Note: the PDK is modified. The flow below ran on ASAP7 with modified .lib files, in which the cells' delays, pin capacitances and power were randomly rescaled. The results are therefore not those of the original ASAP7. The other PDK files (.lef, .gds, wire RC) are unchanged.

File: src/rtl/cubedma_pkg.sv
// cubedma control/status register file: shared types and constants.
// Register offsets, bit positions, response codes and channel config.
package cubedma_pkg;

  localparam logic [4:0] OFF_CTRL   = 5'h00;
  localparam logic [4:0] OFF_STATUS = 5'h04;
  localparam logic [4:0] OFF_SIZE   = 5'h0C;
  localparam logic [4:0] OFF_BLOCK  = 5'h10;
  localparam logic [4:0] OFF_LSKIP  = 5'h14;

  localparam int CTRL_START      = 0;
  localparam int CTRL_MODE_BLOCK = 2;
  localparam int CTRL_MODE_PLANE = 3;
  localparam int CTRL_IRQ_EN     = 5;
  localparam int CTRL_OFFSET     = 16;
  localparam int STAT_BUSY       = 0;
  localparam int STAT_DONE       = 5;

  // Writable bits; everything else is reserved and reads 0.
  localparam logic [31:0] CTRL_MASK  = 32'h0001_FF2C;
  localparam logic [31:0] BLOCK_MASK = 32'hFFFF_F0FF;
  localparam logic [31:0] LSKIP_MASK = 32'h000F_FFFF;

  localparam logic [1:0] RESP_OKAY   = 2'b00;
  localparam logic [1:0] RESP_SLVERR = 2'b10;

  typedef enum logic { W_IDLE, W_RESP } wstate_t;
  typedef enum logic { R_IDLE, R_DATA } rstate_t;

  typedef struct packed {
    logic [11:0] width;
    logic [11:0] height;
    logic [7:0]  depth;
    logic [3:0]  block_width;
    logic [3:0]  block_height;
    logic [19:0] last_block_row_length;
    logic [19:0] line_skip;
    logic        mode_block;
    logic        mode_plane;
    logic        offset;
    logic [7:0]  plane_transfers;
  } cubedma_cfg_t;

  function automatic logic [31:0] apply_strb(
    input logic [31:0] old,
    input logic [31:0] data,
    input logic [3:0]  strb
  );
    logic [31:0] res;
    for (int i = 0; i < 4; i++) begin
      res[i*8 +: 8] = strb[i] ? data[i*8 +: 8]
                              : old[i*8 +: 8];
    end
    return res;
  endfunction

endpackage

File: src/rtl/cubedma_chan_regs.sv
// One channel bank: config registers, DONE/IRQ and start strobe.
// Config writes are refused while the channel engine is busy.
module cubedma_chan_regs
  import cubedma_pkg::*;
(
  input  logic         clk,
  input  logic         aresetn,
  input  logic         wr_en,
  input  logic [4:0]   wr_addr,
  input  logic [31:0]  wr_data,
  input  logic [3:0]   wr_strb,
  output logic         wr_err,
  input  logic [4:0]   rd_addr,
  output logic [31:0]  rd_data,
  input  logic         busy,
  input  logic         done,
  output cubedma_cfg_t cfg,
  output logic         start,
  output logic         irq
);

  logic [31:0] ctrl_q, size_q, block_q, lskip_q;
  logic        done_q, start_q;
  logic        hit_ctrl, hit_stat, hit_size;
  logic        hit_block, hit_lskip, w1c, upd;

  always_comb begin
    hit_ctrl  = wr_en && (wr_addr == OFF_CTRL);
    hit_stat  = wr_en && (wr_addr == OFF_STATUS);
    hit_size  = wr_en && (wr_addr == OFF_SIZE);
    hit_block = wr_en && (wr_addr == OFF_BLOCK);
    hit_lskip = wr_en && (wr_addr == OFF_LSKIP);
    upd       = !busy;
    wr_err    = busy && (hit_ctrl || hit_size ||
                         hit_block || hit_lskip);
    w1c       = hit_stat && wr_strb[0] &&
                wr_data[STAT_DONE];
  end

  always_ff @(posedge clk) begin
    if (!aresetn) begin
      ctrl_q  <= '0;
      size_q  <= '0;
      block_q <= '0;
      lskip_q <= '0;
      done_q  <= 1'b0;
      start_q <= 1'b0;
    end else begin
      if (hit_ctrl && upd)
        ctrl_q <= apply_strb(ctrl_q, wr_data, wr_strb)
                  & CTRL_MASK;
      if (hit_size && upd)
        size_q <= apply_strb(size_q, wr_data, wr_strb);
      if (hit_block && upd)
        block_q <= apply_strb(block_q, wr_data, wr_strb)
                   & BLOCK_MASK;
      if (hit_lskip && upd)
        lskip_q <= apply_strb(lskip_q, wr_data, wr_strb)
                   & LSKIP_MASK;
      start_q <= hit_ctrl && upd && wr_strb[0] &&
                 wr_data[CTRL_START];
      // A completion in the same cycle as a clear wins.
      done_q  <= done || (done_q && !w1c);
    end
  end

  always_comb begin
    rd_data = '0;
    unique case (rd_addr)
      OFF_CTRL:  rd_data = ctrl_q;
      OFF_STATUS: begin
        rd_data[STAT_BUSY] = busy;
        rd_data[STAT_DONE] = done_q;
      end
      OFF_SIZE:  rd_data = size_q;
      OFF_BLOCK: rd_data = block_q;
      OFF_LSKIP: rd_data = lskip_q;
      default:   rd_data = '0;
    endcase
  end

  assign cfg.width                 = size_q[11:0];
  assign cfg.height                = size_q[23:12];
  assign cfg.depth                 = size_q[31:24];
  assign cfg.block_width           = block_q[3:0];
  assign cfg.block_height          = block_q[7:4];
  assign cfg.last_block_row_length = block_q[31:12];
  assign cfg.line_skip             = lskip_q[19:0];
  assign cfg.mode_block            = ctrl_q[CTRL_MODE_BLOCK];
  assign cfg.mode_plane            = ctrl_q[CTRL_MODE_PLANE];
  assign cfg.offset                = ctrl_q[CTRL_OFFSET];
  assign cfg.plane_transfers       = ctrl_q[15:8];

  assign start = start_q;
  assign irq   = done_q && ctrl_q[CTRL_IRQ_EN];

endmodule

File: src/rtl/cubedma_ctrl_regs.sv
// AXI4-Lite responder for the cubedma MM2S/S2MM register banks.
// Writes may pile up unanswered up to C_MAX_OUTSTANDING_B responses.
module cubedma_ctrl_regs
  import cubedma_pkg::*;
#(
  parameter int C_ADDR_WIDTH        = 6,
  parameter int C_MAX_OUTSTANDING_B = 15
) (
  input  logic                    clk,
  input  logic                    aresetn,
  input  logic [C_ADDR_WIDTH-1:0] s_axi_ctrl_status_awaddr,
  input  logic [2:0]              s_axi_ctrl_status_awprot,
  input  logic                    s_axi_ctrl_status_awvalid,
  output logic                    s_axi_ctrl_status_awready,
  input  logic [31:0]             s_axi_ctrl_status_wdata,
  input  logic [3:0]              s_axi_ctrl_status_wstrb,
  input  logic                    s_axi_ctrl_status_wvalid,
  output logic                    s_axi_ctrl_status_wready,
  output logic [1:0]              s_axi_ctrl_status_bresp,
  output logic                    s_axi_ctrl_status_bvalid,
  input  logic                    s_axi_ctrl_status_bready,
  input  logic [C_ADDR_WIDTH-1:0] s_axi_ctrl_status_araddr,
  input  logic [2:0]              s_axi_ctrl_status_arprot,
  input  logic                    s_axi_ctrl_status_arvalid,
  output logic                    s_axi_ctrl_status_arready,
  output logic [31:0]             s_axi_ctrl_status_rdata,
  output logic [1:0]              s_axi_ctrl_status_rresp,
  output logic                    s_axi_ctrl_status_rvalid,
  input  logic                    s_axi_ctrl_status_rready,
  output logic                    mm2s_start,
  output logic [11:0]             mm2s_cfg_width,
  output logic [11:0]             mm2s_cfg_height,
  output logic [7:0]              mm2s_cfg_depth,
  output logic [3:0]              mm2s_cfg_block_width,
  output logic [3:0]              mm2s_cfg_block_height,
  output logic [19:0]             mm2s_cfg_last_block_row_length,
  output logic [19:0]             mm2s_cfg_line_skip,
  output logic                    mm2s_cfg_mode_block,
  output logic                    mm2s_cfg_mode_plane,
  output logic                    mm2s_cfg_offset,
  output logic [7:0]              mm2s_cfg_plane_transfers,
  input  logic                    mm2s_busy,
  input  logic                    mm2s_done,
  output logic                    mm2s_irq,
  output logic                    s2mm_start,
  output logic [11:0]             s2mm_cfg_width,
  output logic [11:0]             s2mm_cfg_height,
  output logic [7:0]              s2mm_cfg_depth,
  output logic [3:0]              s2mm_cfg_block_width,
  output logic [3:0]              s2mm_cfg_block_height,
  output logic [19:0]             s2mm_cfg_last_block_row_length,
  output logic [19:0]             s2mm_cfg_line_skip,
  output logic                    s2mm_cfg_mode_block,
  output logic                    s2mm_cfg_mode_plane,
  output logic                    s2mm_cfg_offset,
  output logic [7:0]              s2mm_cfg_plane_transfers,
  input  logic                    s2mm_busy,
  input  logic                    s2mm_done,
  output logic                    s2mm_irq
);

  localparam int BW = $clog2(C_MAX_OUTSTANDING_B + 1);
  localparam logic [BW-1:0] BMAX = BW'(C_MAX_OUTSTANDING_B);
  localparam int BANK = C_ADDR_WIDTH - 1;

  wstate_t      wstate, wstate_n;
  rstate_t      rstate, rstate_n;
  logic [BW-1:0] bcnt, bcnt_n;
  logic         err_q, err_n;
  logic         live, acc, bhs, acc_err;
  logic         err0, err1;
  logic [31:0]  rd0, rd1, rdata_q;
  cubedma_cfg_t cfg0, cfg1;
  logic         unused;

  assign unused = ^{s_axi_ctrl_status_awprot,
                    s_axi_ctrl_status_arprot};

  // Holds the handshakes low for the first cycle out of reset.
  always_ff @(posedge clk) begin
    if (!aresetn) live <= 1'b0;
    else          live <= 1'b1;
  end

  assign acc = live && s_axi_ctrl_status_awvalid &&
               s_axi_ctrl_status_wvalid && (bcnt < BMAX);
  assign s_axi_ctrl_status_awready = acc;
  assign s_axi_ctrl_status_wready  = acc;
  assign s_axi_ctrl_status_bvalid  = (wstate == W_RESP);
  assign s_axi_ctrl_status_bresp   = err_q ? RESP_SLVERR
                                           : RESP_OKAY;
  assign bhs     = s_axi_ctrl_status_bvalid &&
                   s_axi_ctrl_status_bready;
  assign acc_err = err0 || err1;

  always_comb begin
    bcnt_n = bcnt;
    err_n  = err_q || (acc && acc_err);
    if (acc && !bhs)      bcnt_n = bcnt + BW'(1);
    else if (!acc && bhs) bcnt_n = bcnt - BW'(1);
    if (bcnt_n == '0) err_n = 1'b0;
    wstate_n = (bcnt_n != '0) ? W_RESP : W_IDLE;
  end

  always_ff @(posedge clk) begin
    if (!aresetn) begin
      wstate <= W_IDLE;
      bcnt   <= '0;
      err_q  <= 1'b0;
    end else begin
      wstate <= wstate_n;
      bcnt   <= bcnt_n;
      err_q  <= err_n;
    end
  end

  assign s_axi_ctrl_status_arready = live && (rstate == R_IDLE);
  assign s_axi_ctrl_status_rvalid  = (rstate == R_DATA);
  assign s_axi_ctrl_status_rdata   = rdata_q;
  assign s_axi_ctrl_status_rresp   = RESP_OKAY;

  always_comb begin
    rstate_n = rstate;
    unique case (rstate)
      R_IDLE: if (s_axi_ctrl_status_arready &&
                  s_axi_ctrl_status_arvalid)
                rstate_n = R_DATA;
      R_DATA: if (s_axi_ctrl_status_rready)
                rstate_n = R_IDLE;
      default: rstate_n = R_IDLE;
    endcase
  end

  always_ff @(posedge clk) begin
    if (!aresetn) begin
      rstate  <= R_IDLE;
      rdata_q <= '0;
    end else begin
      rstate <= rstate_n;
      if (s_axi_ctrl_status_arready && s_axi_ctrl_status_arvalid)
        rdata_q <= s_axi_ctrl_status_araddr[BANK] ? rd1 : rd0;
    end
  end

  cubedma_chan_regs u_mm2s (
    .clk     (clk),
    .aresetn (aresetn),
    .wr_en   (acc && !s_axi_ctrl_status_awaddr[BANK]),
    .wr_addr (s_axi_ctrl_status_awaddr[4:0]),
    .wr_data (s_axi_ctrl_status_wdata),
    .wr_strb (s_axi_ctrl_status_wstrb),
    .wr_err  (err0),
    .rd_addr (s_axi_ctrl_status_araddr[4:0]),
    .rd_data (rd0),
    .busy    (mm2s_busy),
    .done    (mm2s_done),
    .cfg     (cfg0),
    .start   (mm2s_start),
    .irq     (mm2s_irq)
  );

  cubedma_chan_regs u_s2mm (
    .clk     (clk),
    .aresetn (aresetn),
    .wr_en   (acc && s_axi_ctrl_status_awaddr[BANK]),
    .wr_addr (s_axi_ctrl_status_awaddr[4:0]),
    .wr_data (s_axi_ctrl_status_wdata),
    .wr_strb (s_axi_ctrl_status_wstrb),
    .wr_err  (err1),
    .rd_addr (s_axi_ctrl_status_araddr[4:0]),
    .rd_data (rd1),
    .busy    (s2mm_busy),
    .done    (s2mm_done),
    .cfg     (cfg1),
    .start   (s2mm_start),
    .irq     (s2mm_irq)
  );

  assign mm2s_cfg_width                 = cfg0.width;
  assign mm2s_cfg_height                = cfg0.height;
  assign mm2s_cfg_depth                 = cfg0.depth;
  assign mm2s_cfg_block_width           = cfg0.block_width;
  assign mm2s_cfg_block_height          = cfg0.block_height;
  assign mm2s_cfg_last_block_row_length = cfg0.last_block_row_length;
  assign mm2s_cfg_line_skip             = cfg0.line_skip;
  assign mm2s_cfg_mode_block            = cfg0.mode_block;
  assign mm2s_cfg_mode_plane            = cfg0.mode_plane;
  assign mm2s_cfg_offset                = cfg0.offset;
  assign mm2s_cfg_plane_transfers       = cfg0.plane_transfers;

  assign s2mm_cfg_width                 = cfg1.width;
  assign s2mm_cfg_height                = cfg1.height;
  assign s2mm_cfg_depth                 = cfg1.depth;
  assign s2mm_cfg_block_width           = cfg1.block_width;
  assign s2mm_cfg_block_height          = cfg1.block_height;
  assign s2mm_cfg_last_block_row_length = cfg1.last_block_row_length;
  assign s2mm_cfg_line_skip             = cfg1.line_skip;
  assign s2mm_cfg_mode_block            = cfg1.mode_block;
  assign s2mm_cfg_mode_plane            = cfg1.mode_plane;
  assign s2mm_cfg_offset                = cfg1.offset;
  assign s2mm_cfg_plane_transfers       = cfg1.plane_transfers;

endmodule

File: config.mk
export PLATFORM = asap7
export DESIGN_NAME = cubedma_ctrl_regs
export DESIGN_NICKNAME = d
export VERILOG_FILES = /design/src/rtl/cubedma_pkg.sv /design/src/rtl/cubedma_chan_regs.sv /design/src/rtl/cubedma_ctrl_regs.sv
export SDC_FILE = /design/constraint.sdc
export NUM_CORES = 1
export LEC_CHECK = 0
export BUFFER_PORTS_ARGS = -buffer_cell BUFx3_ASAP7_75t_R
export CORE_ASPECT_RATIO = 0.8
export CORE_MARGIN = 3
export CORE_UTILIZATION = 44
export CORNER = WC
export CTS_BUF_LIST = BUFx2_ASAP7_75t_R
export DETAILED_ROUTE_END_ITERATION = 10
export PLACE_DENSITY_LB_ADDON = 0.08
export SYNTH_ARGS = -nofsm -noshare
export SYNTH_HDL_FRONTEND = slang
export SYNTH_SLANG_ARGS = --single-unit
export WC_NLDM_LIB_FILES = /design/modified/asap7sc7p5t_AO_RVT_SS_nldm_211120.lib /design/modified/asap7sc7p5t_INVBUF_RVT_SS_nldm_220122.lib /design/modified/asap7sc7p5t_OA_RVT_SS_nldm_211120.lib /design/modified/asap7sc7p5t_SIMPLE_RVT_SS_nldm_211120.lib /design/modified/asap7sc7p5t_SEQ_RVT_SS_nldm_220123.lib
File: constraint.sdc
# times in ps, capacitances in fF
create_clock -name clk -period 730 [get_ports clk]
set_clock_uncertainty 20 [all_clocks]
set_input_delay 36.5 -clock clk [delete_from_list [all_inputs] [get_ports clk]]
set_output_delay 36.5 -clock clk [all_outputs]
set_load 5 [all_outputs]
File: asap7_excerpts/config.mk
# Excerpt of asap7/config.mk
# A value set with ?= is a default, which the design's own settings replace.
export DONT_USE_CELLS          = *x1p*_ASAP7* *xp*_ASAP7*
export DONT_USE_CELLS          += SDF* ICG*
export PLACE_DENSITY ?= 0.60
export MIN_ROUTING_LAYER       ?= M2
export MIN_CLK_ROUTING_LAYER   ?= M4
export MAX_ROUTING_LAYER       ?= M7
File: asap7_excerpts/tech.lef
# Excerpt of asap7/lef/asap7_tech_1x_201209.lef
LAYER M1
  TYPE ROUTING ;
  DIRECTION VERTICAL ;
  PITCH 0.036 ;
  WIDTH 0.018 ;
END M1
LAYER M2
  TYPE ROUTING ;
  DIRECTION HORIZONTAL ;
  WIDTH 0.018 ;
  PITCH 0.045 0.036 ;
END M2
LAYER M3
  TYPE ROUTING ;
  DIRECTION VERTICAL ;
  PITCH 0.036 ;
  WIDTH 0.018 ;
END M3
LAYER M4
  TYPE ROUTING ;
  DIRECTION HORIZONTAL ;
  PITCH 0.048 ;
  WIDTH 0.024 ;
END M4
LAYER M5
  TYPE ROUTING ;
  DIRECTION VERTICAL ;
  PITCH 0.048 ;
  WIDTH 0.024 ;
END M5
LAYER M6
  TYPE ROUTING ;
  DIRECTION HORIZONTAL ;
  PITCH 0.064 ;
  WIDTH 0.032 ;
END M6
LAYER M7
  TYPE ROUTING ;
  DIRECTION VERTICAL ;
  PITCH 0.064 ;
  WIDTH 0.032 ;
  TYPE ROUTING ;
  DIRECTION VERTICAL ;
END M7
# Excerpt of asap7/lef/asap7sc7p5t_28_R_1x_220121a.lef
SITE asap7sc7p5t
  CLASS CORE ;
  SIZE 0.054 BY 0.270 ;
END asap7sc7p5t
File: asap7_excerpts/setRC.tcl
# Excerpt of asap7/setRC.tcl
# kohm/um and fF/um, for estimates until the routed wires are extracted.
set_layer_rc -layer M2 -resistance 4.62311E-02 -capacitance 1.84542E-01
set_layer_rc -layer M3 -resistance 3.63251E-02 -capacitance 1.53955E-01
set_layer_rc -layer M4 -resistance 2.03083E-02 -capacitance 1.89434E-01
set_layer_rc -layer M5 -resistance 1.93005E-02 -capacitance 1.71593E-01
set_layer_rc -layer M6 -resistance 1.18619E-02 -capacitance 1.76146E-01
set_layer_rc -layer M7 -resistance 1.25311E-02 -capacitance 1.47030E-01
set_wire_rc -signal -resistance 3.23151E-02 -capacitance 1.73323E-01
set_wire_rc -clock -resistance 5.13971E-02 -capacitance 1.44549E-01
File: asap7_excerpts/modified/cells.lib
/* modified .lib (not the original values) */
/* Excerpt of the modified library that the flow read. Cells: for some kinds of gate, the type with
   the most total area after synthesis of the first run. It also covers part of the worst setup path
   after synthesis of the first run. Some of that path's arcs have their delay table, with only the
   index points near the path's slews and loads. Where several tables fit an arc's edges, the
   slowest sets its delay; tables that set no delay on this path are left out. The other tables are
   samples, cut to their first index points. Units and nominal conditions, the same in each file,
   are given once. Other cells, attributes and tables are omitted. */
/* /design/modified/asap7sc7p5t_AO_RVT_SS_nldm_211120.lib (modified) */
library (asap7sc7p5t_AO_RVT_SS_nldm_211120) {
  delay_model : table_lookup;
  capacitive_load_unit (1,ff);
  leakage_power_unit : "1pW";
  time_unit : "1ps";
  voltage_unit : "1V";
  nom_voltage : 0.63;
  lu_table_template (delay_template_7x7_x1) {
    variable_1 : input_net_transition;
    variable_2 : total_output_net_capacitance;
  }
  cell (AO21x1_ASAP7_75t_R) {
    area : 0.08748;
    leakage_power () {
      value : 1994.46;
    }
    pin (Y) {
      direction : output;
      function : "(A1 * A2) + (B)";
      timing () {
        related_pin : "A2";
        timing_sense : positive_unate;
        timing_type : combinational;
        cell_rise (delay_template_7x7_x1) {
          index_1 ("20, 40, 80");
          index_2 ("0.72, 1.44");
          values ( \
            "37.9918, 44.7619", \
            "45.2408, 52.0735", \
            "55.0091, 61.9711" \
          );
        }
      }
    }
    pin (A1) {
      direction : input;
      capacitance : 0.463055;
    }
    pin (A2) {
      direction : input;
      capacitance : 0.475427;
    }
    pin (B) {
      direction : input;
      capacitance : 0.476227;
    }
  }
}
/* /design/modified/asap7sc7p5t_INVBUF_RVT_SS_nldm_220122.lib (modified) */
library (asap7sc7p5t_INVBUF_RVT_SS_nldm_211120) {
  lu_table_template (delay_template_7x7_x1) {
    variable_1 : input_net_transition;
    variable_2 : total_output_net_capacitance;
  }
  power_lut_template (power_template_7x7_x1) {
    variable_1 : input_transition_time;
    variable_2 : total_output_net_capacitance;
  }
  cell (BUFx2_ASAP7_75t_R) {
    area : 0.0729;
    leakage_power () {
      value : 2753.41;
    }
    pin (Y) {
      direction : output;
      function : "A";
      internal_power () {
        related_pin : "A";
        rise_power (power_template_7x7_x1) {
          index_1 ("5, 10, 20");
          index_2 ("1.44, 2.88");
          values ( \
            "0.128718, 0.134581", \
            "0.126939, 0.132605", \
            "0.123023, 0.127825" \
          );
        }
      }
    }
    pin (A) {
      direction : input;
      capacitance : 0.42546;
    }
  }
  cell (BUFx3_ASAP7_75t_R) {
    area : 0.08748;
    pin (Y) {
      direction : output;
      function : "A";
      timing () {
        related_pin : "A";
        timing_sense : positive_unate;
        timing_type : combinational;
        cell_rise (delay_template_7x7_x1) {
          index_1 ("20, 40, 80");
          index_2 ("5.76, 11.52, 23.04");
          values ( \
            "33.439, 44.6962, 66.7783", \
            "39.4184, 50.6676, 72.7794", \
            "48.3484, 59.6836, 81.7165" \
          );
        }
      }
    }
    pin (A) {
      direction : input;
      capacitance : 0.493674;
    }
  }
  cell (INVx1_ASAP7_75t_R) {
    area : 0.04374;
    leakage_power () {
      value : 1074.88;
    }
    pin (Y) {
      direction : output;
      function : "!A";
      timing () {
        related_pin : "A";
        timing_sense : negative_unate;
        timing_type : combinational;
        cell_rise (delay_template_7x7_x1) {
          index_1 ("5, 10, 20");
          index_2 ("0.72, 1.44");
          values ( \
            "11.3271, 16.6706", \
            "13.3443, 18.7246", \
            "17.3394, 22.8328" \
          );
        }
      }
    }
    pin (A) {
      direction : input;
      capacitance : 0.393561;
    }
  }
}
/* /design/modified/asap7sc7p5t_OA_RVT_SS_nldm_211120.lib (modified) */
library (asap7sc7p5t_OA_RVT_SS_nldm_211120) {
  lu_table_template (delay_template_7x7_x1) {
    variable_1 : input_net_transition;
    variable_2 : total_output_net_capacitance;
  }
  power_lut_template (power_template_7x7_x1) {
    variable_1 : input_transition_time;
    variable_2 : total_output_net_capacitance;
  }
  cell (OA211x2_ASAP7_75t_R) {
    area : 0.11664;
    leakage_power () {
      value : 1638.65;
    }
    pin (Y) {
      direction : output;
      function : "(A1 * B * C) + (A2 * B * C)";
      timing () {
        related_pin : "B";
        timing_sense : positive_unate;
        timing_type : combinational;
        when : "(A1 * !A2 * C)";
        cell_rise (delay_template_7x7_x1) {
          index_1 ("5, 10, 20");
          index_2 ("1.44, 2.88, 5.76");
          values ( \
            "30.3113, 35.3775, 43.9143", \
            "31.402, 36.4895, 45.0182", \
            "33.4632, 38.5455, 47.0704" \
          );
        }
      }
      internal_power () {
        related_pin : "C";
        when : "(!A1 * A2 * B)";
        rise_power (power_template_7x7_x1) {
          index_1 ("5, 10");
          index_2 ("1.44, 2.88, 5.76");
          values ( \
            "0.129784, 0.133185, 0.13802", \
            "0.129173, 0.132584, 0.137465" \
          );
        }
      }
    }
    pin (A1) {
      direction : input;
      capacitance : 0.420842;
    }
    pin (A2) {
      direction : input;
      capacitance : 0.447705;
    }
    pin (B) {
      direction : input;
      capacitance : 0.339396;
    }
    pin (C) {
      direction : input;
      capacitance : 0.348895;
    }
  }
}
/* /design/modified/asap7sc7p5t_SIMPLE_RVT_SS_nldm_211120.lib (modified) */
library (asap7sc7p5t_SIMPLE_RVT_SS_nldm_211120) {
  lu_table_template (delay_template_7x7_x1) {
    variable_1 : input_net_transition;
    variable_2 : total_output_net_capacitance;
  }
  cell (AND2x2_ASAP7_75t_R) {
    area : 0.08748;
    leakage_power () {
      value : 1897.11;
    }
    pin (Y) {
      direction : output;
      function : "(A * B)";
    }
    pin (A) {
      direction : input;
      capacitance : 0.438546;
    }
    pin (B) {
      direction : input;
      capacitance : 0.48058;
    }
  }
  cell (AND4x1_ASAP7_75t_R) {
    area : 0.10206;
    pin (Y) {
      direction : output;
      function : "(A * B * C * D)";
      timing () {
        related_pin : "C";
        timing_sense : positive_unate;
        timing_type : combinational;
        cell_rise (delay_template_7x7_x1) {
          index_1 ("40, 80");
          index_2 ("1.44, 2.88, 5.76");
          values ( \
            "54.0865, 64.5862, 83.3638", \
            "60.7152, 71.4968, 90.4377" \
          );
        }
      }
    }
    pin (A) {
      direction : input;
      capacitance : 0.542;
    }
    pin (B) {
      direction : input;
      capacitance : 0.500722;
    }
    pin (C) {
      direction : input;
      capacitance : 0.497163;
    }
    pin (D) {
      direction : input;
      capacitance : 0.515951;
    }
  }
  cell (NAND2x1_ASAP7_75t_R) {
    area : 0.08748;
    leakage_power () {
      value : 1387.06;
    }
    pin (Y) {
      direction : output;
      function : "(!A) + (!B)";
      timing () {
        related_pin : "A";
        timing_sense : negative_unate;
        timing_type : combinational;
        cell_rise (delay_template_7x7_x1) {
          index_1 ("5, 10, 20");
          index_2 ("0.72, 1.44");
          values ( \
            "12.9827, 17.0994", \
            "14.4088, 18.5608", \
            "17.4771, 21.6039" \
          );
        }
      }
    }
    pin (A) {
      direction : input;
      capacitance : 0.739919;
    }
    pin (B) {
      direction : input;
      capacitance : 0.739555;
    }
  }
  cell (NOR2x1_ASAP7_75t_R) {
    area : 0.08748;
    leakage_power () {
      value : 1339;
    }
    pin (Y) {
      direction : output;
      function : "(!A * !B)";
      timing () {
        related_pin : "A";
        timing_sense : negative_unate;
        timing_type : combinational;
        cell_rise (delay_template_7x7_x1) {
          index_1 ("5, 10");
          index_2 ("0.72, 1.44, 2.88");
          values ( \
            "18.2676, 24.3592, 36.4095", \
            "20.4056, 26.5424, 38.6422" \
          );
        }
      }
    }
    pin (A) {
      direction : input;
      capacitance : 0.770968;
    }
    pin (B) {
      direction : input;
      capacitance : 0.783636;
    }
  }
  cell (OR3x1_ASAP7_75t_R) {
    area : 0.08748;
    leakage_power () {
      value : 1297.88;
    }
    pin (Y) {
      direction : output;
      function : "(A) + (B) + (C)";
    }
    pin (A) {
      direction : input;
      capacitance : 0.439343;
    }
    pin (B) {
      direction : input;
      capacitance : 0.408722;
    }
    pin (C) {
      direction : input;
      capacitance : 0.409139;
    }
  }
  cell (OR4x1_ASAP7_75t_R) {
    area : 0.10206;
    pin (Y) {
      direction : output;
      function : "(A) + (B) + (C) + (D)";
      timing () {
        related_pin : "A";
        timing_sense : positive_unate;
        timing_type : combinational;
        cell_rise (delay_template_7x7_x1) {
          index_1 ("20, 40, 80");
          index_2 ("0.72, 1.44");
          values ( \
            "32.9289, 39.4527", \
            "40.2709, 46.8786", \
            "50.1107, 56.7519" \
          );
        }
      }
    }
    pin (A) {
      direction : input;
      capacitance : 0.44319;
    }
    pin (B) {
      direction : input;
      capacitance : 0.407904;
    }
    pin (C) {
      direction : input;
      capacitance : 0.404682;
    }
    pin (D) {
      direction : input;
      capacitance : 0.419957;
    }
  }
  cell (TIELOx1_ASAP7_75t_R) {
    area : 0.04374;
    leakage_power () {
      value : 1.9842;
    }
    pin (L) {
      direction : output;
      function : "0";
    }
  }
  cell (XNOR2x2_ASAP7_75t_R) {
    area : 0.16038;
    leakage_power () {
      value : 5083.94;
    }
    pin (Y) {
      direction : output;
      function : "(A * B) + (!A * !B)";
      timing () {
        related_pin : "A";
        timing_sense : positive_unate;
        timing_type : combinational;
        when : "B";
        cell_rise (delay_template_7x7_x1) {
          index_1 ("5, 10");
          index_2 ("1.44, 2.88, 5.76");
          values ( \
            "25.4585, 30.1568, 38.2748", \
            "26.515, 31.215, 39.3338" \
          );
        }
      }
    }
    pin (A) {
      direction : input;
      capacitance : 0.595446;
    }
    pin (B) {
      direction : input;
      capacitance : 0.566802;
    }
  }
}
/* /design/modified/asap7sc7p5t_SEQ_RVT_SS_nldm_220123.lib (modified) */
library (asap7sc7p5t_SEQ_RVT_SS_nldm_220123) {
  lu_table_template (delay_template_7x7) {
    variable_1 : input_net_transition;
    variable_2 : total_output_net_capacitance;
  }
  power_lut_template (passive_power_template_7x1) {
    variable_1 : input_transition_time;
  }
  cell (DFFHQNx1_ASAP7_75t_R) {
    area : 0.2916;
    leakage_power () {
      value : 3242.69;
    }
    pin (QN) {
      direction : output;
      function : "IQN";
      timing () {
        related_pin : "CLK";
        timing_sense : non_unate;
        timing_type : rising_edge;
        cell_rise (delay_template_7x7) {
          index_1 ("5, 10, 20");
          index_2 ("2.88, 5.76, 11.52");
          values ( \
            "96.1705, 118.971, 160.01", \
            "98.1229, 120.919, 161.961", \
            "102.087, 124.892, 165.926" \
          );
        }
      }
    }
    pin (CLK) {
      direction : input;
      capacitance : 0.334978;
      internal_power () {
        when : "(!D * !QN)";
        fall_power (passive_power_template_7x1) {
          index_1 ("5, 10");
          values ( \
            "0.333963, 0.332407" \
          );
        }
      }
    }
    pin (D) {
      direction : input;
      capacitance : 0.393545;
    }
    ff (IQN,IQNN) {
      clocked_on : "CLK";
      next_state : "!D";
    }
  }
}
The following results are with the modified .lib, not the original.
-- The excerpt's cells in the synthesized netlist of the first run
- cells by type (cell type ; number ; area (um^2)):
    DFFHQNx1 ; 228 ; 66.485
    OA211x2 ; 220 ; 25.661
    BUFx2 ; 323 ; 23.547
    AO21x1 ; 216 ; 18.896
    INVx1 ; 253 ; 11.066
    NOR2x1 ; 36 ; 3.149
    NAND2x1 ; 34 ; 2.974
    AND2x2 ; 25 ; 2.187
    AND4x1 ; 8 ; 0.816
    OR3x1 ; 7 ; 0.612
    BUFx3 ; 6 ; 0.525
    XNOR2x2 ; 3 ; 0.481
    OR4x1 ; 2 ; 0.204
    TIELOx1 ; 1 ; 0.044
    other types (17) ; 117 ; 15.499
    total ; 1479 ; 172.146

-- Cell delays on the worst setup path before layout of the first run
No wires, ideal clock.
- kind: reg-to-reg
- launch clock arrival: 0.0 ps
- arc by arc (cell type ; timing arc ; edge in and out ; input transition (ps) ; fanout ; load capacitance (fF) ; cell delay (ps) ; output arrival (ps)):
    DFFHQNx1 ; CLK -> QN ; rise -> rise ; 0.0 ; 7 ; 3.51 ; 99.2 ; 99.2
    OR4x1 ; A -> Y ; rise -> rise ; 72.6 ; 2 ; 0.99 ; 50.8 ; 150.0
    AND3x2 ; C -> Y ; rise -> rise ; 27.6 ; 5 ; 2.31 ; 48.2 ; 198.2
    BUFx3 ; A -> Y ; rise -> rise ; 28.2 ; 11 ; 10.10 ; 44.4 ; 242.6
    AND4x1 ; C -> Y ; rise -> rise ; 47.8 ; 6 ; 2.80 ; 65.4 ; 308.0
    BUFx2 ; A -> Y ; rise -> rise ; 49.5 ; 10 ; 5.59 ; 47.7 ; 355.7
    AO21x1 ; A2 -> Y ; rise -> rise ; 40.6 ; 1 ; 0.34 ; 41.8 ; 397.4
    OA211x2 ; B -> Y ; rise -> rise ; 17.0 ; 1 ; 0.43 ; 29.3 ; 426.7
    BUFx2 ; A -> Y ; rise -> rise ; 12.5 ; 1 ; 0.39 ; 20.8 ; 447.5
- arrival time: 447.5 ps
- required time: 680.8 ps
- slack: 233.3 ps

The following results are with the modified .lib, not the original.
==> impl_metrics.toml, run 1 <==
[routing]
wl_m2_mm = 2.00
wl_per_cell_um = 3.02
drt-pass1-iter-count = 4
drt_iter0_markers = 320
routed_wl_mm = 5.57
vias_per_cell = 7.64
postRouteAntennaNets = 0
wl_m4_um = 773
vias = 14103
wl_m3_mm = 2.47
route.detailed.drc = 0

[status]
status = "finished, final reports clean"

[timing]
fin_crit_sh_pct = 77.3
fmax_ghz = 1.77
slew_headroom_pct = 23.4
rsz0062_at_grt = "no"
fin_crit_ps = 565
hold_viol_final = 0
tns_ps = 0
worst-slew-pin-transition_ps = 245
setup_viol = 0
slew_viol_final = 0
hold_slack_ps = 18.0

[synth]
ys_ff_latch = 228
avgSynthCellArea_um2 = 0.116
synth_cell_type_count = 31
yosys-top-cells-area = "DFFHQNx1 (39%), OA211x2 (15%), BUFx2 (14%)"
yosysSeqAreaShare_pct = 38.6
yosys_warnings = 1
synthCells = 1479
synth_largest_area_cell = "DFFHQNx1"
syn_area_um2 = 172
synth_top_area_share_pct = 38.6

[power_and_ir_drop]
peakVddDrop_v = 0.00114
power.total_w = 0.000434
power_density_nw_per_um2 = 2200
power.leakage_nw = 3690

[clock_tree]
root_buffer = "BUFx2"
path_clk_slew_ps = 33
clock_latency_ps = 125
cts_tree = "built"
cts_buffers = 44
htreeDepth = 2
cts_sinks = 228
clockBufferDepth = 3

[setup_path]
endpoint_kind = "flip-flop"
worst-path-max-fanout = 15
r2r-start = "bcnt[0]"
worstSetupStartpoint = "bcnt[0]"
critPathRequiredTime_ps = 825
start_kind = "flip-flop"
r2r_slack_ps = 165
criticalPathCategory = "reg -> reg"
arrival_ps = 660

[final_layout]
area_delta_synth_final_pct = 14.5
drive_above_1_share_pct = 48.6
insertedDiodeCount = 0
fin_nets = 1758
fin_util_pct = 51.6

[floorplanning]
die_w_um = 28.1
chipHeight_um = 23.7
dieArea_um2 = 666
start_util_pct = 45.1
num_rows = 64
fp.coreArea_um2 = 382
io_pins = 292

[global_routing]
grt_util_m3_pct = 18.0
grt_max_degree = 125
grt_pass1_vias = 12556
grt_pass1_wl_mm = 7.84
gr-usage-m2_pct = 20.1
m4_usage_pct = 5.40
grt.busiest_layer = "M2"
track_usage_pct = 9.55
grt-ovfl-total = 0

[hold_path]
hp-class = "in -> reg"
hp-start = "s_axi_ctrl_status_wdata[28]"

[placed_design]
io_buffer_count = 282
dp_hpwl_mm = 3.81
gp_congestion = 0.561

[job]
cap_viol_max_count = 0
final cells by class:
class	instances	area, µm²
clock inverter	27	1.30
inverter	253	11.1
tap	128	3.73
sequential	228	66.5
multi-input combinational	668	70.5
clock buffer	45	3.28
tie	3	0.131
fill	2146	185
timing repair buffer	495	40.6
what timing repair did:
action | CTS | global route
hold buffers | 184 | 13
endpoints found under the hold margin | 218 | 55
setup buffers | 0 | 0
resized for setup | 0 | 0
per-layer routing:
| metal | vias up | part of all wire, % |
|---|---|---|
| M1 | 5260 | - |
| M2 | 7610 | 36 |
| M3 | 987 | 44 |
| M4 | 246 | 14 |
| M5 | 0 | 5.8 |
| M6 | 0 | 0 |
| M7 | - | 0 |
cell families after synthesis:
kind of cell	count (synthesis)	share of synthesized area (%)
compound gates	528	33.4
other cells	1	0.0254
buf+inv	582	20.4
simple gates	136	7.13
xor+xnor	4	0.373
flops	228	38.6
power breakdown:
part	leakage [nW]	internal, W	total (W)	switching (W)
logic	3010	0.0000288	0.0000673	0.0000355
registers	594	0.000221	0.000224	0.00000295
clock network	80.8	0.0000502	0.000143	0.0000925
Yosys cell counts:
cell type	instances
NOR2x1	36
OA211x2	220
NAND2x1	34
AOI22x1	7
OR4x1	2
AO21x1	216
DFFHQNx1	228
XOR2x2	1
OAI21x1	6
AND3x1	15
OA21x2	4
BUFx2	323
XNOR2x2	3
AOI211x1	1
INVx1	253
BUFx3	6
OR5x1	2
AO221x1	12
AND4x1	8
AND5x1	3
NOR3x1	1
OR3x1	7
OR2x2	2
AND2x2	25
AOI21x1	8
OA222x2	23
TIELOx1	1
OAI22x1	4
AO32x1	18
OA22x2	9
AND3x2	1
worst paths after layout:
check	endpoint	cells after the start
worst max register to register	u_s2mm.ctrl_q[8]	6
worst max-delay path	u_s2mm.ctrl_q[8]	6
worst min register to register	err_q	2
worst min-delay path	u_mm2s.size_q[28]	6
flip-flops by register name, indices dropped and copies added (netlist names):
| signal | cells |
|---|---|
| u_s2mm.size_q | 32 |
| s_axi_ctrl_status_bvalid | 1 |
| u_s2mm.start | 1 |
| u_s2mm.done_q | 1 |
| u_s2mm.ctrl_q | 12 |
| u_mm2s.size_q | 32 |
| bcnt | 4 |
| u_mm2s.block_q | 28 |
| u_mm2s.lskip_q | 20 |
| u_s2mm.block_q | 28 |
| s_axi_ctrl_status_rvalid | 1 |
| u_mm2s.ctrl_q | 12 |
| u_s2mm.lskip_q | 20 |
| live | 1 |
| err_q | 1 |
| s_axi_ctrl_status_rdata | 32 |
| u_mm2s.done_q | 1 |
| u_mm2s.start | 1 |
metrics by stage:
step,setup WS [ps],instance area (µm²),std cells
after floorplan,233,172,1481
after global placement,172,178,1578
after detailed placement,168,178,1578
after CTS,165,196,1834
after global routing,143,197,1847
final,165,197,1847
worst max-delay path, cell delays in order (launching register included):
cell      delay, ps
DFFHQNx1        116
OR4x1            55
AND3x2           73
AND4x1          136
NAND2x1          71
OA211x2          53
BUFx2            26
cells in the final DEF (no fill, tap or decap), types with 12 or more instances in the layout:
cell type  count
BUFx2        242
AND2x2        25
OA211x2      220
INVx1        272
DFFHQNx1     228
AND3x1        15
AO221x1       12
BUFx3        295
NOR2x1        36
AO32x1        18
OA222x2       23
AO21x1       216
NAND2x1       34
(Power assumes the default switching activity.)
==> run 2, diff against run 1 <==
==> constraint.sdc (replaced) <==
# times in ps, capacitances in fF
create_clock -name clk -period 495 [get_ports clk]
set_clock_uncertainty 20 [all_clocks]
set_input_delay 24.75 -clock clk [delete_from_list [all_inputs] [get_ports clk]]
set_output_delay 24.75 -clock clk [all_outputs]
set_load 5 [all_outputs]
The following results are with the modified .lib, not the original.
==> impl_metrics.toml, run 2 (synthesized netlist as in run 1, its figures left out) <==
[clock_tree]
cts_tree = "built"
clock_latency_ps = 123
path_clk_slew_ps = 30
cts_sinks = 228
clockBufferDepth = 3
cts_buffers = 43
htreeDepth = 2
root_buffer = "BUFx2"

[timing]
worst-slew-pin-transition_ps = 239
tns_ps = 0
hold_slack_ps = 15.2
fmax_ghz = 2.09
fin_crit_ps = 478
fin_crit_sh_pct = 96.6
setup_viol = 0
rsz0062_at_grt = "no"
layout_setup_ws_ps = 16.8
hold_viol_final = 0
slew_headroom_pct = 25.3
slew_viol_final = 0

[global_routing]
grt-ovfl-total = 0
grt_pass1_vias = 12589
track_usage_pct = 9.62
grt_max_degree = 138
grt_pass1_wl_mm = 7.91

[final_layout]
fin_nets = 1793
design_area_um2 = 201
final_common_cell = "BUFx3"
area_delta_synth_final_pct = 16.8
seq_area_um2 = 66.5
final_cell_mix = "BUFx3 (300), INVx1 (270), BUFx2 (260), DFFHQNx1 (228), OA211x2 (220)"
fillCellCount = 2149
insertedDiodeCount = 0
drive_above_1_share_pct = 50.1
multi_input_area_um2 = 70.7

[hold_path]
hp-class = "in -> reg"
hp-start = "s_axi_ctrl_status_wdata[26]"

[power_and_ir_drop]
power_density_nw_per_um2 = 3210
peakVddDrop_v = 0.00135
power.leakage_nw = 3840

[job]
cap_viol_max_count = 0

[floorplanning]
chipHeight_um = 23.7
dieArea_um2 = 666
fp.coreArea_um2 = 382
die_w_um = 28.1
io_pins = 292
start_util_pct = 45.1
num_rows = 64

[setup_path]
start_kind = "flip-flop"
endpoint_kind = "flip-flop"
r2r-start = "bcnt[3]"
arrival_ps = 572
critPathRequiredTime_ps = 589
criticalPathCategory = "reg -> reg"
worst-path-max-fanout = 12
worstSetupStartpoint = "bcnt[3]"

[routing]
drt_iter0_markers = 366
wl_m2_mm = 2.06
wl_per_cell_um = 2.98
drt-pass1-iter-count = 4
wl_m3_mm = 2.47
wl_m4_um = 763
route.detailed.drc = 0
postRouteAntennaNets = 0
routed_wl_mm = 5.61
vias_per_cell = 7.63
vias = 14373

[placed_design]
gp_congestion = 0.563
dpl_cell_area_um2 = 180
io_buffer_count = 282
dp_slack_ps = 33.8
dp_hpwl_mm = 3.86

[status]
status = "finished, final reports clean"
## run 2: changes by cell type in the layout (fill, tap and decap cells not counted)
cell     change
NAND2x2      +4
INVx3        -1
BUFx6f      +13
NAND2x1      -4
INVx2        +4
BUFx2       +18
INVx1        -2
BUFx3        +5
## run 2: what timing repair did
action | in CTS | in global routing
gates resized for setup | 0 | 4
hold buffers | 203 | 12
endpoints found under the hold margin | 216 | 35
setup endpoints to repair | 0 | 12
setup buffers | 0 | 0
## run 2: worst paths after layout
| check | endpoint | slack [ps] | cells past startpoint |
|---|---|---|---|
| setup / recovery | u_s2mm.size_q[16] | 17 | 8 |
| hold / removal | u_mm2s.size_q[26] | 15 | 6 |
| setup reg to reg | u_s2mm.size_q[16] | 17 | 8 |
| hold reg to reg | err_q | 79 | 2 |
## run 2: stage by stage
| stage | power [W] | std cells | utilization [%] |
|---|---|---|---|
| floorplan | 0.000401 | 1481 | - |
| global placement | 0.000427 | 1596 | 47.3 |
| detailed placement | 0.000427 | 1596 | 47.3 |
| CTS | 0.000646 | 1872 | 52.4 |
| global route | 0.000670 | 1884 | 52.7 |
| finish | 0.000646 | 1884 | 52.7 |
## run 2: report_power, final
group / switching [W] / internal [W]
clock network: 0.000137 / 0.0000744
logic: 0.0000559 / 0.0000474
registers: 0.00000234 / 0.000325
total: 0.000195 / 0.000447
## run 2: final cells by class
cell class,count,area share [%]
Clock buffer,45,1.63
Timing Repair Buffer,531,22.0
Tie cell,3,0.0653
Inverter,253,5.51
Sequential cell,228,33.1
Tap cell,128,1.86
Multi-Input combinational cell,668,35.2
Clock inverter,28,0.682
## run 2: critical path: stages (launching register included)
cell      delay [ps]
DFFHQNx1          90
OR4x1             89
AND3x2            47
AND4x1            39
BUFx6f            33
BUFx3             36
AO21x1            41
OA211x2           42
BUFx2             25
## run 2: layer usage
metal  up-vias  global-route usage, %  part of all wire (%)
M6           0                      0                     0
M4         257                   5.40                    14
M3        1015                   17.9                    44
M7           -                      0                     0
M2        7769                   20.6                    37
M1        5332                      -                     -
M5           0                   3.35                   5.7
==> run 3, diff against run 2 <==
--- a/config.mk
+++ b/config.mk
@@ -5,7 +5,7 @@
 export SDC_FILE = /design/constraint.sdc
 export NUM_CORES = 1
 export LEC_CHECK = 0
-export BUFFER_PORTS_ARGS = -buffer_cell BUFx3_ASAP7_75t_R
+export BUFFER_PORTS_ARGS = -buffer_cell BUFx2_ASAP7_75t_R
 export CORE_ASPECT_RATIO = 0.8
 export CORE_MARGIN = 3
 export CORE_UTILIZATION = 44
The following results are with the modified .lib, not the original.
==> impl_metrics.toml, run 3 (synthesized netlist as in run 1, its figures left out) <==
[status]
status = "finished, final reports clean"

[clock_tree]
htreeDepth = 2
root_buffer = "BUFx2"
cts_sinks = 228
cts_buffers = 42
clock_latency_ps = 121
cts_tree = "built"
clockBufferDepth = 3
cts_setup_buffers = 0
path_clk_slew_ps = 30

[timing]
fin_crit_sh_pct = 98.0
fin_crit_ps = 485
worst-slew-pin-transition_ps = 246
rsz0062_at_grt = "yes"
layout_setup_ws_ps = 9.94
fmax_ghz = 2.06
setup_viol = 0
slew_headroom_pct = 23.0
hold_viol_final = 0
slew_viol_final = 0

[placed_design]
io_buffer_count = 282
dp_slack_ps = 27.0
dp_hpwl_mm = 3.93
gp_congestion = 0.556

[power_and_ir_drop]
power.leakage_nw = 3440
power_density_nw_per_um2 = 3240
peakVddDrop_v = 0.00147

[setup_path]
arrival_ps = 568
r2r_slack_ps = 10
endpoint_kind = "flip-flop"
r2r-start = "live"
r2r_end = "u_s2mm.block_q[5]"
r2r_cells = 8
critPathRequiredTime_ps = 578
start_kind = "flip-flop"
criticalPathCategory = "reg -> reg"
worst-path-max-fanout = 24

[routing]
vias = 14167
route.detailed.drc = 0
drt_iter0_markers = 427
routed_wl_mm = 5.55
postRouteAntennaNets = 0
vias_per_cell = 7.55
wl_per_cell_um = 2.96
drt-pass1-iter-count = 4

[final_layout]
final_cell_mix = "BUFx2 (526), INVx1 (276), DFFHQNx1 (228), OA211x2 (220), AO21x1 (216)"
area_delta_synth_final_pct = 14.2
drive_above_1_share_pct = 49.5
fin_util_pct = 51.5
insertedDiodeCount = 0
fillCellCount = 2168
fin_nets = 1786
final_common_cell = "BUFx2"

[floorplanning]
io_pins = 292
num_rows = 64
die_w_um = 28.1
fp.coreArea_um2 = 382
chipHeight_um = 23.7
start_util_pct = 45.1
dieArea_um2 = 666

[hold_path]
hp-start = "s_axi_ctrl_status_wdata[31]"
hold_end = "u_mm2s.block_q[31]"
hold_depth = 6
hp-class = "in -> reg"

[global_routing]
grt-ovfl-total = 0
track_usage_pct = 9.55
grt_pass1_vias = 12676
grt_max_degree = 111
grt_pass1_wl_mm = 7.85

[job]
cap_viol_max_count = 0
-- run 3: worst max path at each step --
stage,startpoint,endpoint,slack [ps],depth (start not counted)
finish,live,u_s2mm.block_q[5],10,8
global placement,bcnt[3],u_mm2s.size_q[21],28,6
global route,bcnt[3],s_axi_ctrl_status_awready,-8,4
detailed placement,live,u_s2mm.block_q[14],27,7
floorplan,bcnt[0],u_s2mm.lskip_q[5],0.4,8
CTS,live,u_s2mm.block_q[5],10,8
-- run 3: final cells by class --
class / count / area, µm² / share of cell area, %
clock buffers: 45 / 3.28 / 1.67
clock inverters: 27 / 1.24 / 0.630
inverters: 253 / 11.1 / 5.64
multi-input cells: 668 / 70.8 / 36.0
flip-flops and latches: 228 / 66.5 / 33.8
well taps: 128 / 3.73 / 1.90
tie cells: 3 / 0.131 / 0.0668
repair buffers: 525 / 39.8 / 20.3
-- run 3: report_power, final --
group | internal (W) | switching, W | total, W
clock network | 0.0000735 | 0.000133 | 0.000207
logic | 0.0000437 | 0.0000555 | 0.000102
registers | 0.000325 | 0.00000228 | 0.000328
-- run 3: metal layers --
metal | vias to the layer above | wire [µm] | track usage, %
M7 | - | 0 | 0
M6 | 0 | 0 | 0
M5 | 0 | 348 | 3.53
M4 | 258 | 793 | 5.53
M3 | 962 | 2410 | 17.9
M2 | 7629 | 2000 | 19.9
M1 | 5318 | - | -
-- run 3: timing repair --
action / 4_1_cts / 5_1_grt
gates resized for setup: 0 / 6
endpoints found under the hold margin: 215 / 43
hold buffers: 187 / 14
setup endpoints to repair: 0 / 16
-- run 3: worst max-delay path, cell delays in order (launching register included) --
cell and delay (ps):
DFFHQNx1 79, INVx1 47, AND3x2 75, AND5x1 66, BUFx6f 39, BUFx4f 42
AO21x1 39, OA211x2 30, BUFx2 22
-- run 3: through the flow --
step	cell area (µm²)	hold slack, ps	setup TNS (ps)	cells	power, W
2_1_floorplan	172	-12.6	0	1481	0.000401
3_3_place_gp	177	36.1	0	1604	0.000424
3_5_place_dp	177	36.0	0	1604	0.000424
4_1_cts	195	0.866	0	1863	0.000637
5_1_grt	197	0.217	-18.8	1877	0.000661
6_report	197	14.4	0	1877	0.000637
